This design was run with a modified .lib file in place of the original IHP SG13G2 PDK's. Gate delays, capacitances and power were changed (see the excerpt below), so these are not the results of the original IHP SG13G2. The PDK's .lef, .gds and wire RC files are unchanged.

===== src/rtl/quadrature_step_decoder.sv =====
// rtl/quadrature_step_decoder.sv - quadrature encoder front end: sync, glitch filter, Gray decode
//
// Ports:
//   c        clock, rising edge
//   r        asynchronous active-low reset
//   a, b     raw encoder channels, asynchronous to c
//   err_clr  synchronous clear of err_cnt
//   step     one-cycle count pulse for the downstream counter
//   m        direction level, 0 = up, 1 = down
//   err      one-cycle pulse on an illegal double-phase jump
//   err_cnt  saturating count of illegal jumps
//   rdy      high once the decoder has left INIT
//
// Build option QDEC_X4_EN: step on every legal transition (x4).
// Without it, step only on legal entries into phase 00 (x1).

module quadrature_step_decoder #(
   parameter int FILT_LEN = 3,
   parameter int ERR_W    = 4
) (
   input  logic             c,
   input  logic             r,
   input  logic             a,
   input  logic             b,
   input  logic             err_clr,
   output logic             step,
   output logic             m,
   output logic             err,
   output logic [ERR_W-1:0] err_cnt,
   output logic             rdy
);

   localparam logic [3:0]       FILT_LAST = 4'(FILT_LEN - 1);
   localparam logic [4:0]       INIT_LAST = 5'(FILT_LEN + 1);
   localparam logic [ERR_W-1:0] ERR_MAX   = {ERR_W{1'b1}};

   typedef enum logic {ST_INIT, ST_RUN} state_t;

   state_t     state_q, state_d;
   logic [4:0] init_cnt_q, init_cnt_d;

   // bit 1 = channel A, bit 0 = channel B throughout
   logic [1:0] sync1_q, sync2_q;
   logic [1:0] filt_q, filt_d;
   logic [1:0] prev_q, prev_d;
   logic [3:0] fcnt_q [2];
   logic [3:0] fcnt_d [2];

   logic fwd, rev, ill;
   logic step_d, err_d;

   // State register and pipeline flops
   always_ff @(posedge c or negedge r) begin
      if (!r) begin
         state_q    <= ST_INIT;
         init_cnt_q <= '0;
         sync1_q    <= '0;
         sync2_q    <= '0;
         filt_q     <= '0;
         prev_q     <= '0;
         fcnt_q[0]  <= '0;
         fcnt_q[1]  <= '0;
      end else begin
         state_q    <= state_d;
         init_cnt_q <= init_cnt_d;
         sync1_q    <= {a, b};
         sync2_q    <= sync1_q;
         filt_q     <= filt_d;
         prev_q     <= prev_d;
         fcnt_q[0]  <= fcnt_d[0];
         fcnt_q[1]  <= fcnt_d[1];
      end
   end

   // Next state, filter update
   always_comb begin
      state_d    = state_q;
      init_cnt_d = init_cnt_q;
      filt_d     = filt_q;
      prev_d     = filt_q;
      fcnt_d[0]  = fcnt_q[0];
      fcnt_d[1]  = fcnt_q[1];
      case (state_q)
         ST_INIT: begin
            // Track the pins directly so a resting encoder at any phase
            // leaves INIT with no pending transition.
            filt_d     = sync2_q;
            prev_d     = sync2_q;
            fcnt_d[0]  = '0;
            fcnt_d[1]  = '0;
            init_cnt_d = init_cnt_q + 5'd1;
            if (init_cnt_q == INIT_LAST) begin
               state_d = ST_RUN;
            end
         end
         default: begin
            for (int i = 0; i < 2; i++) begin
               if (sync2_q[i] != filt_q[i]) begin
                  if (fcnt_q[i] == FILT_LAST) begin
                     filt_d[i] = sync2_q[i];
                     fcnt_d[i] = '0;
                  end else begin
                     fcnt_d[i] = fcnt_q[i] + 4'd1;
                  end
               end else begin
                  fcnt_d[i] = '0;
               end
            end
         end
      endcase
   end

   // Classify the last filtered move, {previous, current}
   always_comb begin
      fwd = 1'b0;
      rev = 1'b0;
      ill = 1'b0;
      case ({prev_q, filt_q})
         4'b00_01, 4'b01_11, 4'b11_10, 4'b10_00: fwd = 1'b1;
         4'b00_10, 4'b10_11, 4'b11_01, 4'b01_00: rev = 1'b1;
         4'b00_11, 4'b11_00, 4'b01_10, 4'b10_01: ill = 1'b1;
         default: ;
      endcase
   end

   always_comb begin
      step_d = 1'b0;
      err_d  = 1'b0;
      if (state_q == ST_RUN) begin
`ifdef QDEC_X4_EN
         step_d = fwd | rev;
`else
         step_d = (fwd | rev) & (filt_q == 2'b00);
`endif
         err_d  = ill;
      end
   end

   // Registered outputs
   always_ff @(posedge c or negedge r) begin
      if (!r) begin
         step    <= 1'b0;
         m       <= 1'b0;
         err     <= 1'b0;
         err_cnt <= '0;
      end else begin
         step <= step_d;
         err  <= err_d;
         if (step_d) begin
            m <= rev;
         end
         // Clear takes priority over a coincident increment
         if (err_clr) begin
            err_cnt <= '0;
         end else if (err_d && (err_cnt != ERR_MAX)) begin
            err_cnt <= err_cnt + 1'b1;
         end
      end
   end

   assign rdy = (state_q == ST_RUN);

endmodule


===== config.mk =====
export PLATFORM = ihp-sg13g2
export DESIGN_NAME = quadrature_step_decoder
export DESIGN_NICKNAME = d
export VERILOG_FILES = /design/src/rtl/quadrature_step_decoder.sv
export SDC_FILE = /design/constraint.sdc
export NUM_CORES = 1
export LEC_CHECK = 0
export ABC_AREA = 1
export BUFFER_PORTS_ARGS = -buffer_cell sg13g2_buf_2
export CORE_MARGIN = 20
export CORE_UTILIZATION = 50
export DETAILED_ROUTE_END_ITERATION = 10
export LIB_FILES = /design/modified/sg13g2_stdcell_typ_1p20V_25C.lib
export PLACE_DENSITY = 0.79
export SLEW_MARGIN = 20
export SYNTH_ARGS = -nofsm -noshare
export SYNTH_HDL_FRONTEND = slang
export SYNTH_SLANG_ARGS = --single-unit

===== constraint.sdc =====
create_clock -name c -period 0.8 [get_ports c]
set_input_delay 0.12 -clock c [delete_from_list [all_inputs] [get_ports c]]
set_output_delay 0.12 -clock c [all_outputs]
set_load 0.02 [all_outputs]

===== ihp-sg13g2_excerpts/config.mk =====
# From ihp-sg13g2/config.mk (excerpt)
# A value set with ?= is a default, which the design's own settings replace.
export DONT_USE_CELLS += \
sg13g2_lgcp_1 \
sg13g2_sighold \
sg13g2_slgcp_1 \
sg13g2_dfrbp_2
export IO_PLACER_V ?= Metal2
export IO_PLACER_H ?= Metal3
export MIN_ROUTING_LAYER    ?= Metal2
export MAX_ROUTING_LAYER    ?= Metal5

===== ihp-sg13g2_excerpts/tech.lef =====
# From ihp-sg13g2/lef/sg13g2_tech.lef (excerpt)
LAYER Metal2
  TYPE ROUTING ;
  DIRECTION VERTICAL ;
  PITCH 0.48 ;
  WIDTH 0.20 ;
END Metal2
LAYER Metal3
  TYPE ROUTING ;
  DIRECTION HORIZONTAL ;
  PITCH 0.42 ;
  WIDTH 0.20 ;
END Metal3
LAYER Metal4
  TYPE ROUTING ;
  DIRECTION VERTICAL ;
  PITCH 0.48 ;
  WIDTH 0.20 ;
END Metal4
LAYER Metal5
  TYPE ROUTING ;
  DIRECTION HORIZONTAL ;
  PITCH 0.42 ;
  WIDTH 0.20 ;
END Metal5
# From ihp-sg13g2/lef/sg13g2_stdcell.lef (excerpt)
SITE CoreSite
  CLASS CORE ;
  SIZE 0.48 BY 3.78 ;
END CoreSite

===== ihp-sg13g2_excerpts/setRC.tcl =====
# From ihp-sg13g2/setRC.tcl (excerpt)
# Resistance in kohm and capacitance in pF, per um of wire. Final timing uses extracted values instead.
set_layer_rc -layer Metal2 -resistance 2.53519E-03 -capacitance 1.69121E-04
set_layer_rc -layer Metal3 -resistance 1.54329E-03 -capacitance 1.82832E-04
set_layer_rc -layer Metal4 -resistance 6.31424E-04 -capacitance 1.66454E-04
set_layer_rc -layer Metal5 -resistance 6.84051E-04 -capacitance 8.57431E-05
set_wire_rc -signal -resistance 2.07259E-03 -capacitance 1.73072E-04
set_wire_rc -clock -resistance 2.48603E-03 -capacitance 1.44812E-04

===== ihp-sg13g2_excerpts/modified/cells.lib =====
/* Modified .lib (not the original IHP SG13G2 values) */
/* Excerpt of the modified library that the flow read. Cells: for some kinds of gate, the type with
   the most instances after synthesis. It also covers part of the worst setup path after synthesis.
   Delay tables are given for some arcs of that path, cut to the rows and columns near its slews and
   loads. The other tables are samples, cut to their first index points. Everything else is left
   out. */
/* /design/modified/sg13g2_stdcell_typ_1p20V_25C.lib (modified) */
library (sg13g2_stdcell_typ_1p20V_25C) {
  delay_model : table_lookup;
  capacitive_load_unit (1,pf);
  leakage_power_unit : "1pW";
  time_unit : "1ns";
  voltage_unit : "1V";
  input_threshold_pct_fall : 50;
  input_threshold_pct_rise : 50;
  nom_voltage : 1.2;
  output_threshold_pct_fall : 50;
  output_threshold_pct_rise : 50;
  slew_lower_threshold_pct_fall : 20;
  slew_lower_threshold_pct_rise : 20;
  slew_upper_threshold_pct_fall : 80;
  slew_upper_threshold_pct_rise : 80;
  power_lut_template (POWER_7x7ds1) {
    variable_1 : input_transition_time;
    variable_2 : total_output_net_capacitance;
  }
  lu_table_template (TIMING_DELAY_7x7ds1) {
    variable_1 : input_net_transition;
    variable_2 : total_output_net_capacitance;
  }
  power_lut_template (passive_POWER_7x1ds1) {
    variable_1 : input_transition_time;
  }
  cell (sg13g2_a21oi_1) {
    area : 9.072;
    cell_leakage_power : 99.595;
    pin (Y) {
      direction : "output";
      function : "!((A1*A2)+B1)";
      timing () {
        related_pin : "A1";
        timing_sense : negative_unate;
        timing_type : combinational;
        cell_rise (TIMING_DELAY_7x7ds1) {
          index_1 ("0.0186, 0.0966");
          index_2 ("0.001, 0.0234");
          values ( \
            "0.0290843, 0.110796", \
            "0.0450416, 0.13092" \
          );
        }
      }
    }
    pin (A1) {
      direction : "input";
      capacitance : 0.0029235;
    }
    pin (A2) {
      direction : "input";
      capacitance : 0.00295801;
    }
    pin (B1) {
      direction : "input";
      capacitance : 0.00279194;
    }
  }
  cell (sg13g2_and2_1) {
    area : 9.072;
    cell_leakage_power : 90.8226;
    pin (X) {
      direction : "output";
      function : "(A*B)";
      timing () {
        related_pin : "A";
        timing_sense : positive_unate;
        timing_type : combinational;
        cell_rise (TIMING_DELAY_7x7ds1) {
          index_1 ("0.0186, 0.0966");
          index_2 ("0.001, 0.0234, 0.039");
          values ( \
            "0.052375, 0.106715, 0.14124", \
            "0.0778049, 0.132914, 0.167379" \
          );
        }
      }
    }
    pin (A) {
      direction : "input";
      capacitance : 0.00325448;
    }
    pin (B) {
      direction : "input";
      capacitance : 0.00324623;
    }
  }
  cell (sg13g2_buf_2) {
    area : 9.072;
    cell_leakage_power : 165.206;
    pin (X) {
      direction : "output";
      function : "A";
      timing () {
        related_pin : "A";
        timing_sense : positive_unate;
        timing_type : combinational;
        cell_rise (TIMING_DELAY_7x7ds1) {
          index_1 ("0.0186, 0.0966, 0.174");
          index_2 ("0.001, 0.0468, 0.078");
          values ( \
            "0.0291555, 0.065625, 0.0883828", \
            "0.0486244, 0.085656, 0.108389", \
            "0.0612212, 0.0990231, 0.121791" \
          );
        }
      }
    }
    pin (A) {
      direction : "input";
      capacitance : 0.00324788;
    }
  }
  cell (sg13g2_dfrbpq_1) {
    area : 48.9888;
    cell_leakage_power : 270.573;
    pin (Q) {
      direction : "output";
      function : "IQ";
      timing () {
        related_pin : "CLK";
        timing_sense : non_unate;
        timing_type : rising_edge;
        cell_rise (TIMING_DELAY_7x7ds1) {
          index_1 ("0.0186, 0.0966, 0.174");
          index_2 ("0.0234, 0.039");
          values ( \
            "0.121856, 0.14568", \
            "0.142836, 0.166724", \
            "0.156888, 0.180769" \
          );
        }
      }
    }
    pin (CLK) {
      direction : "input";
      capacitance : 0.0034344;
      internal_power () {
        rise_power (passive_POWER_7x1ds1) {
          index_1 ("0.0186, 0.0966");
          values ( \
            "0.00905838, 0.00874161" \
          );
        }
      }
    }
    pin (D) {
      direction : "input";
      capacitance : 0.00176033;
    }
    pin (RESET_B) {
      direction : "input";
      capacitance : 0.00630746;
    }
    ff (IQ,IQN) {
      clear : "RESET_B'";
      clocked_on : "CLK";
      next_state : "D";
    }
  }
  cell (sg13g2_inv_1) {
    area : 5.4432;
    cell_leakage_power : 56.0728;
    pin (Y) {
      direction : "output";
      function : "!(A)";
      timing () {
        related_pin : "A";
        timing_sense : negative_unate;
        timing_type : combinational;
        cell_fall (TIMING_DELAY_7x7ds1) {
          index_1 ("0.0186, 0.0966, 0.174");
          index_2 ("0.001, 0.0234, 0.039");
          values ( \
            "0.0125268, 0.0454534, 0.067163", \
            "0.025001, 0.0742455, 0.0979537", \
            "0.0317563, 0.0956938, 0.123588" \
          );
        }
      }
    }
    pin (A) {
      direction : "input";
      capacitance : 0.00372769;
    }
  }
  cell (sg13g2_nand2_1) {
    area : 7.2576;
    cell_leakage_power : 39.8103;
    pin (Y) {
      direction : "output";
      function : "!(A*B)";
      timing () {
        related_pin : "B";
        timing_sense : negative_unate;
        timing_type : combinational;
        cell_fall (TIMING_DELAY_7x7ds1) {
          index_1 ("0.0186, 0.0966");
          index_2 ("0.001, 0.0234, 0.039");
          values ( \
            "0.0175304, 0.0640875, 0.0959295", \
            "0.0298472, 0.08253, 0.114764" \
          );
        }
      }
      internal_power () {
        related_pin : "B";
        rise_power (POWER_7x7ds1) {
          index_1 ("0.0186, 0.0966, 0.174");
          index_2 ("0.001, 0.0234");
          values ( \
            "0.00210997, 0.00226955", \
            "0.00194495, 0.00212231", \
            "0.00207079, 0.0020556" \
          );
        }
      }
    }
    pin (A) {
      direction : "input";
      capacitance : 0.00360741;
    }
    pin (B) {
      direction : "input";
      capacitance : 0.00372265;
    }
  }
  cell (sg13g2_nor3_1) {
    area : 9.072;
    cell_leakage_power : 90.3299;
    pin (Y) {
      direction : "output";
      function : "!(A+B+C)";
      timing () {
        related_pin : "C";
        timing_sense : negative_unate;
        timing_type : combinational;
        cell_rise (TIMING_DELAY_7x7ds1) {
          index_1 ("0.0186, 0.0966, 0.174");
          index_2 ("0.001, 0.0234");
          values ( \
            "0.0401281, 0.186809", \
            "0.0583474, 0.208284", \
            "0.0703703, 0.230422" \
          );
        }
      }
    }
    pin (A) {
      direction : "input";
      capacitance : 0.00273999;
    }
    pin (B) {
      direction : "input";
      capacitance : 0.00275026;
    }
    pin (C) {
      direction : "input";
      capacitance : 0.00263787;
    }
  }
  cell (sg13g2_o21ai_1) {
    area : 9.072;
    cell_leakage_power : 74.7176;
    pin (Y) {
      direction : "output";
      function : "!((A1+A2)*B1)";
      timing () {
        related_pin : "A2";
        timing_sense : negative_unate;
        timing_type : combinational;
        cell_rise (TIMING_DELAY_7x7ds1) {
          index_1 ("0.0186, 0.0966, 0.174");
          index_2 ("0.001, 0.0234, 0.039");
          values ( \
            "0.0450325, 0.1666, 0.249277", \
            "0.067681, 0.194034, 0.276981", \
            "0.0835773, 0.220832, 0.304117" \
          );
        }
      }
    }
    pin (A1) {
      direction : "input";
      capacitance : 0.00330412;
    }
    pin (A2) {
      direction : "input";
      capacitance : 0.00327379;
    }
    pin (B1) {
      direction : "input";
      capacitance : 0.00314544;
    }
  }
  cell (sg13g2_xnor2_1) {
    area : 14.5152;
    cell_leakage_power : 142.18;
    pin (Y) {
      direction : "output";
      function : "!(A^B)";
      timing () {
        related_pin : "A";
        timing_sense : non_unate;
        timing_type : combinational;
        cell_rise (TIMING_DELAY_7x7ds1) {
          index_1 ("0.0186, 0.0966");
          index_2 ("0.001, 0.0234");
          values ( \
            "0.041885, 0.14354", \
            "0.0630921, 0.168309" \
          );
        }
      }
      internal_power () {
        related_pin : "B";
        rise_power (POWER_7x7ds1) {
          index_1 ("0.0186, 0.0966, 0.174");
          index_2 ("0.001, 0.0234, 0.039");
          values ( \
            "0.0108979, 0.0108526, 0.0106053", \
            "0.0104359, 0.0106519, 0.0105994", \
            "0.0104436, 0.010671, 0.0105957" \
          );
        }
      }
    }
    pin (A) {
      direction : "input";
      capacitance : 0.00489096;
    }
    pin (B) {
      direction : "input";
      capacitance : 0.00442683;
    }
  }
}

# results with the modified .lib
# == Yosys cells after proc, flatten, opt, wreduce, memory -nomap -nowiden ==
# Index checks and enable logic that the tools add are counted.
# word_totals
reg_bits,29
word_cells,69
# op_classes
n_addsub,4
n_eq_ne,22
n_mux,20
bitwise,2
reduce_logical,8
# op_table
op,count
$eq 4x4->1 const B,6
$mux 4,6
$eq 4x2->1 const B,4
$add 4x1->4 const B,3
$eq 4x3->1 const B,3
$reduce_or 4->1,3
$mux 1,11
$mux 8,1
$ne 2x1->1 const B,4
$add 5x1->5 const B,1
$eq 5x3->1 const B,1
$eq 4x1->1 const B,1
$mux 2,2
$ne 4x4->1 const B,1
$reduce_and 2->1,2
$logic_not 2->1,1
$ne 1x1->1,2
$reduce_bool 2->1,1
$and 1x1->1,1
$logic_and 1x1->1,1
$or 1x1->1,1

# == Longest topological paths before layout ==
# depth
depth_word,7
ltp_mapped,7

# == Least setup slack after synthesis ==
# Ideal clock, no wire load.
# synth_path
path_kind,reg-to-reg
startpoint,"reg state_q, in the netlist rdy"
endpoint,reg m
arrival_ns,0.349
t_required_ns,0.732
setup_slack_ns,0.384
path_stages_with_launch,5
path_buffers,0
cell_sequence,dfrbpq_1 > inv_1 > nor3_1 > nand2_1 > o21ai_1
# synth_via
elab_chain_cells,1
# synth_rtl
item,line,text
"start, declared",39,"state_t state_q, state_d;"
"start signal, assigned",64,state_q <= state_d;
$mux 1,129,if (state_q == ST_RUN) begin
"end signal, assigned",150,m <= rev;
"end, declared",27,"output logic m,"
# No other way between the ends.
# A chain may end at the register's enable or synchronous reset.

# == Worst setup path after layout ==
# Ends and elaborated chain as after synthesis.

# == Cells and area after synthesis, for the excerpt's cell types ==
# synth_cell_usage
lib_cell,count,total_area_um2
dfrbpq_1,29,1420.7
nand2_1,21,152.4
inv_1,18,98.0
nor3_1,10,90.7
xnor2_1,7,101.6
a21oi_1,7,63.5
o21ai_1,4,36.3
and2_1,1,9.1
buf_2,1,9.1
other types (10),35,335.7
all cells,133,2317.0

# == Slew, load and delay along the worst setup path after synthesis ==
# Ideal clock, no wire load.
# synth_path_start
path_kind,reg-to-reg
launch_clock_arrival_ns,0.0000
# synth_arcs
lib_cell,pins,edges,input_slew_ns,load_pF,arc_delay_ns,t_out_ns
dfrbpq_1,CLK -> Q,rise -> rise,0.0000,0.0373,0.1380,0.1380
inv_1,A -> Y,rise -> fall,0.0873,0.0123,0.0474,0.1854
nor3_1,C -> Y,fall -> rise,0.0350,0.0039,0.0628,0.2482
nand2_1,B -> Y,rise -> fall,0.0658,0.0103,0.0459,0.2941
o21ai_1,A2 -> Y,fall -> rise,0.0367,0.0018,0.0544,0.3485
# synth_path_end
arrival_ns,0.3485
t_required_ns,0.7321
setup_slack_ns,0.3836

# results with the modified .lib
==> impl_metrics.json <==
{
  "slew_viol_final": 0,
  "grt-ovfl-total": 0,
  "synth_area_leaders": "dfrbpq_1 61%, nand2_1 6.6%, xnor2_1 4.4%, inv_1 4.2%, nor3_1 3.9%",
  "drive_above_1_share_pct": 16.7,
  "die_h_um": 108,
  "finalWorstPathRequiredPeriod_ns": 0.501,
  "syn-instance-count": 133,
  "dpl.cell_count": 150,
  "power_leakage_uw": 0.0791,
  "regArea_um2": 1420,
  "grt_start_max_net_pins": 9,
  "finalCritPeriodShare_pct": 62.6,
  "required_ns": 0.85,
  "synth_nets": 138,
  "cts_buffers": 9,
  "synth_area_um2": 2320,
  "synth_common_cells": "29 x dfrbpq_1, 21 x nand2_1, 18 x inv_1, 10 x nor3_1, 9 x nor2_1",
  "clock_skew_ns": 0.00338,
  "dr.first_iter.drc_count": 44,
  "synth_top_flop_cell": "dfrbpq_1",
  "cts_max_level": 3,
  "synth.distinct_cells": 19,
  "wl_metal2_mm": 1.94,
  "cts-root-buf": "buf_2",
  "hold_path.class": "in -> reg",
  "power.density_nw_per_um2": 1440,
  "multi_input_comb_area_um2": 782,
  "drv_fanout": 0,
  "grt_antenna_before_repair": 0,
  "critical_path_class": "reg -> reg",
  "cts_setup_buffers": 0,
  "post_drt_wl_per_cell_um": 20.1,
  "rows": 17,
  "postRouteAntennaNets": 0,
  "viasPerCell": 5.77,
  "die-width_um": 108,
  "drt-total-wl_mm": 3.26,
  "yosys.area.top_type": "dfrbpq_1",
  "io_pins": 13,
  "wl_metal3_mm": 1.22,
  "finalHoldViolCount": 0,
  "clock_path_buffers": 2,
  "cts_resized": 0,
  "metal4WireLength_um": 98,
  "initial_core_util_pct": 53.3,
  "finalSetupViolations": 0,
  "start_kind": "register",
  "grt_pass1_vias": 933,
  "nWellTaps": 0,
  "grt_pass1_wl_mm": 5.52,
  "whs_path_depth": 1,
  "cts.sinks": 29,
  "hold_buffers": 0,
  "ys_seq_area_share_pct": 61.3,
  "final_nets": 166,
  "avgSynthCellArea_um2": 17.4,
  "cts.clk_slew.worst_paths_ns": 0.03,
  "maxCapViolations": 0,
  "drt_pass1_iterations": 4,
  "cp.arrival_ns": 0.55,
  "dp_hpwl_mm": 2.47,
  "port_buffers": 12,
  "fill_cells": 238,
  "total_power_uw": 3680,
  "areaGrowthSynthToFinish_pct": 10.4,
  "antenna_cells": 0,
  "design.die.area_um2": 11700,
  "worst-r2r-cell-count": 5,
  "grt_use_total_pct": 4.36,
  "status": "finished clean",
  "ys_warn_count": 1,
  "fmax_ghz": 2.00,
  "relSlewSlack_pct": 94.1,
  "crit_path_end_kind": "register",
  "vias": 934,
  "clk_latency_ns": 0.12,
  "drc": 0,
  "rsz0062_at_grt": "false",
  "cp_max_fo": 8,
  "routabilityCongestion": 0.496,
  "ys_ff_latch": 29,
  "setup_tns_ns": 0,
  "yosysMostFrequentCell": "dfrbpq_1",
  "final-instance-count-excl-fill": 162,
  "worst_pin_slew_ns": 0.149,
  "synth_top_area_share_pct": 61.3,
  "cts_tree": "done",
  "ir_drop_mv": 15.7,
  "coreArea_um2": 4350
}
## final cells by class
cell class,instances,share of cell area [%]
repair buffers,18,5.96
inverters,19,4.11
clock buffers,9,3.19
clock inverters,3,0.638
multi-input cells,84,30.6
flip-flops and latches,29,55.5
## report_power, final
part | switching, uW | total, uW | internal [uW]
Sequential | 213 | 2190 | 1970
Clock | 364 | 619 | 255
Combinational | 491 | 875 | 384
Total | 1070 | 3680 | 2610
## kinds of logic after synthesis
group                     after synthesis  share of synthesized area (%)
buffers and inverters                  20                           4.93
and+or+nand+nor                        63                           23.2
DFF                                    29                           61.3
xor gates and xnor gates               10                           6.26
AOI/OAI and AO/OA                      11                           4.31
## cells in the final DEF, fill, tap and decap left out
master    netlist  layout
inv_2           1       1
nand2b_1        4       4
dfrbpq_1       29      29
nand2_2         3       3
nor2b_1         1       1
nand3b_1        2       2
buf_2           1      21
inv_1          18      21
and2_1          1       1
nor3_1         10      10
xor2_1          3       3
a21oi_1         7       7
nand2_1        21      21
nor2_2          2       2
nor2_1          9       9
nand3_1         8       8
o21ai_1         4       4
xnor2_1         7       7
buf_1           0       6
nand4_1         2       2
## critical path, cell delays in order (launching register included)
cell and delay, ns:
dfrbpq_1 0.11, buf_1 0.08, inv_1 0.05, nor3_1 0.07, nand2_1 0.05, o21ai_1 0.06
## stage by stage
stage | utilization [%] | hold WS (ns) | worst slack (ns) | area [um^2]
final | 58.8 | 0.0519 | 0.299 | 2560
after floorplan | - | 0.100 | 0.384 | 2320
after global placement | 56.6 | 0.100 | 0.323 | 2460
after detailed placement | 56.6 | 0.102 | 0.303 | 2460
after CTS | 58.8 | 0.0461 | 0.304 | 2560
after global routing | 58.8 | 0.0360 | 0.259 | 2560
## sequential cells by signal, indices dropped and copies added (netlist names)
register,cells
step,1
rdy,1
prev_q,2
err_cnt,4
sync2_q,2
init_cnt_q,5
filt_q,2
err,1
m,1
sync1_q,2
fcnt_q,8
## worst paths after layout
| path | slack (ns) | endpoint | from |
|---|---|---|---|
| max in group asynchronous | 0.52 | init_cnt_q[0] | r |
| worst min-delay path | 0.05 | sync1_q[1] | a |
| worst max-delay path | 0.30 | m | rdy |
| worst max register to register | 0.30 | m | rdy |
| worst min register to register | 0.11 | sync2_q[1] | sync1_q[1] |
| min in group asynchronous | 0.12 | init_cnt_q[2] | r |
## routing by layer
layer   vias up  GRT usage (%)  share of wire, %
Metal2      408           11.9                60
Metal3       28           6.27                37
Metal1      498              -                 -
Metal5        -              0                 0
Metal4        0         0.0814               3.0
No activity file was read; power rests on OpenSTA's default activity.
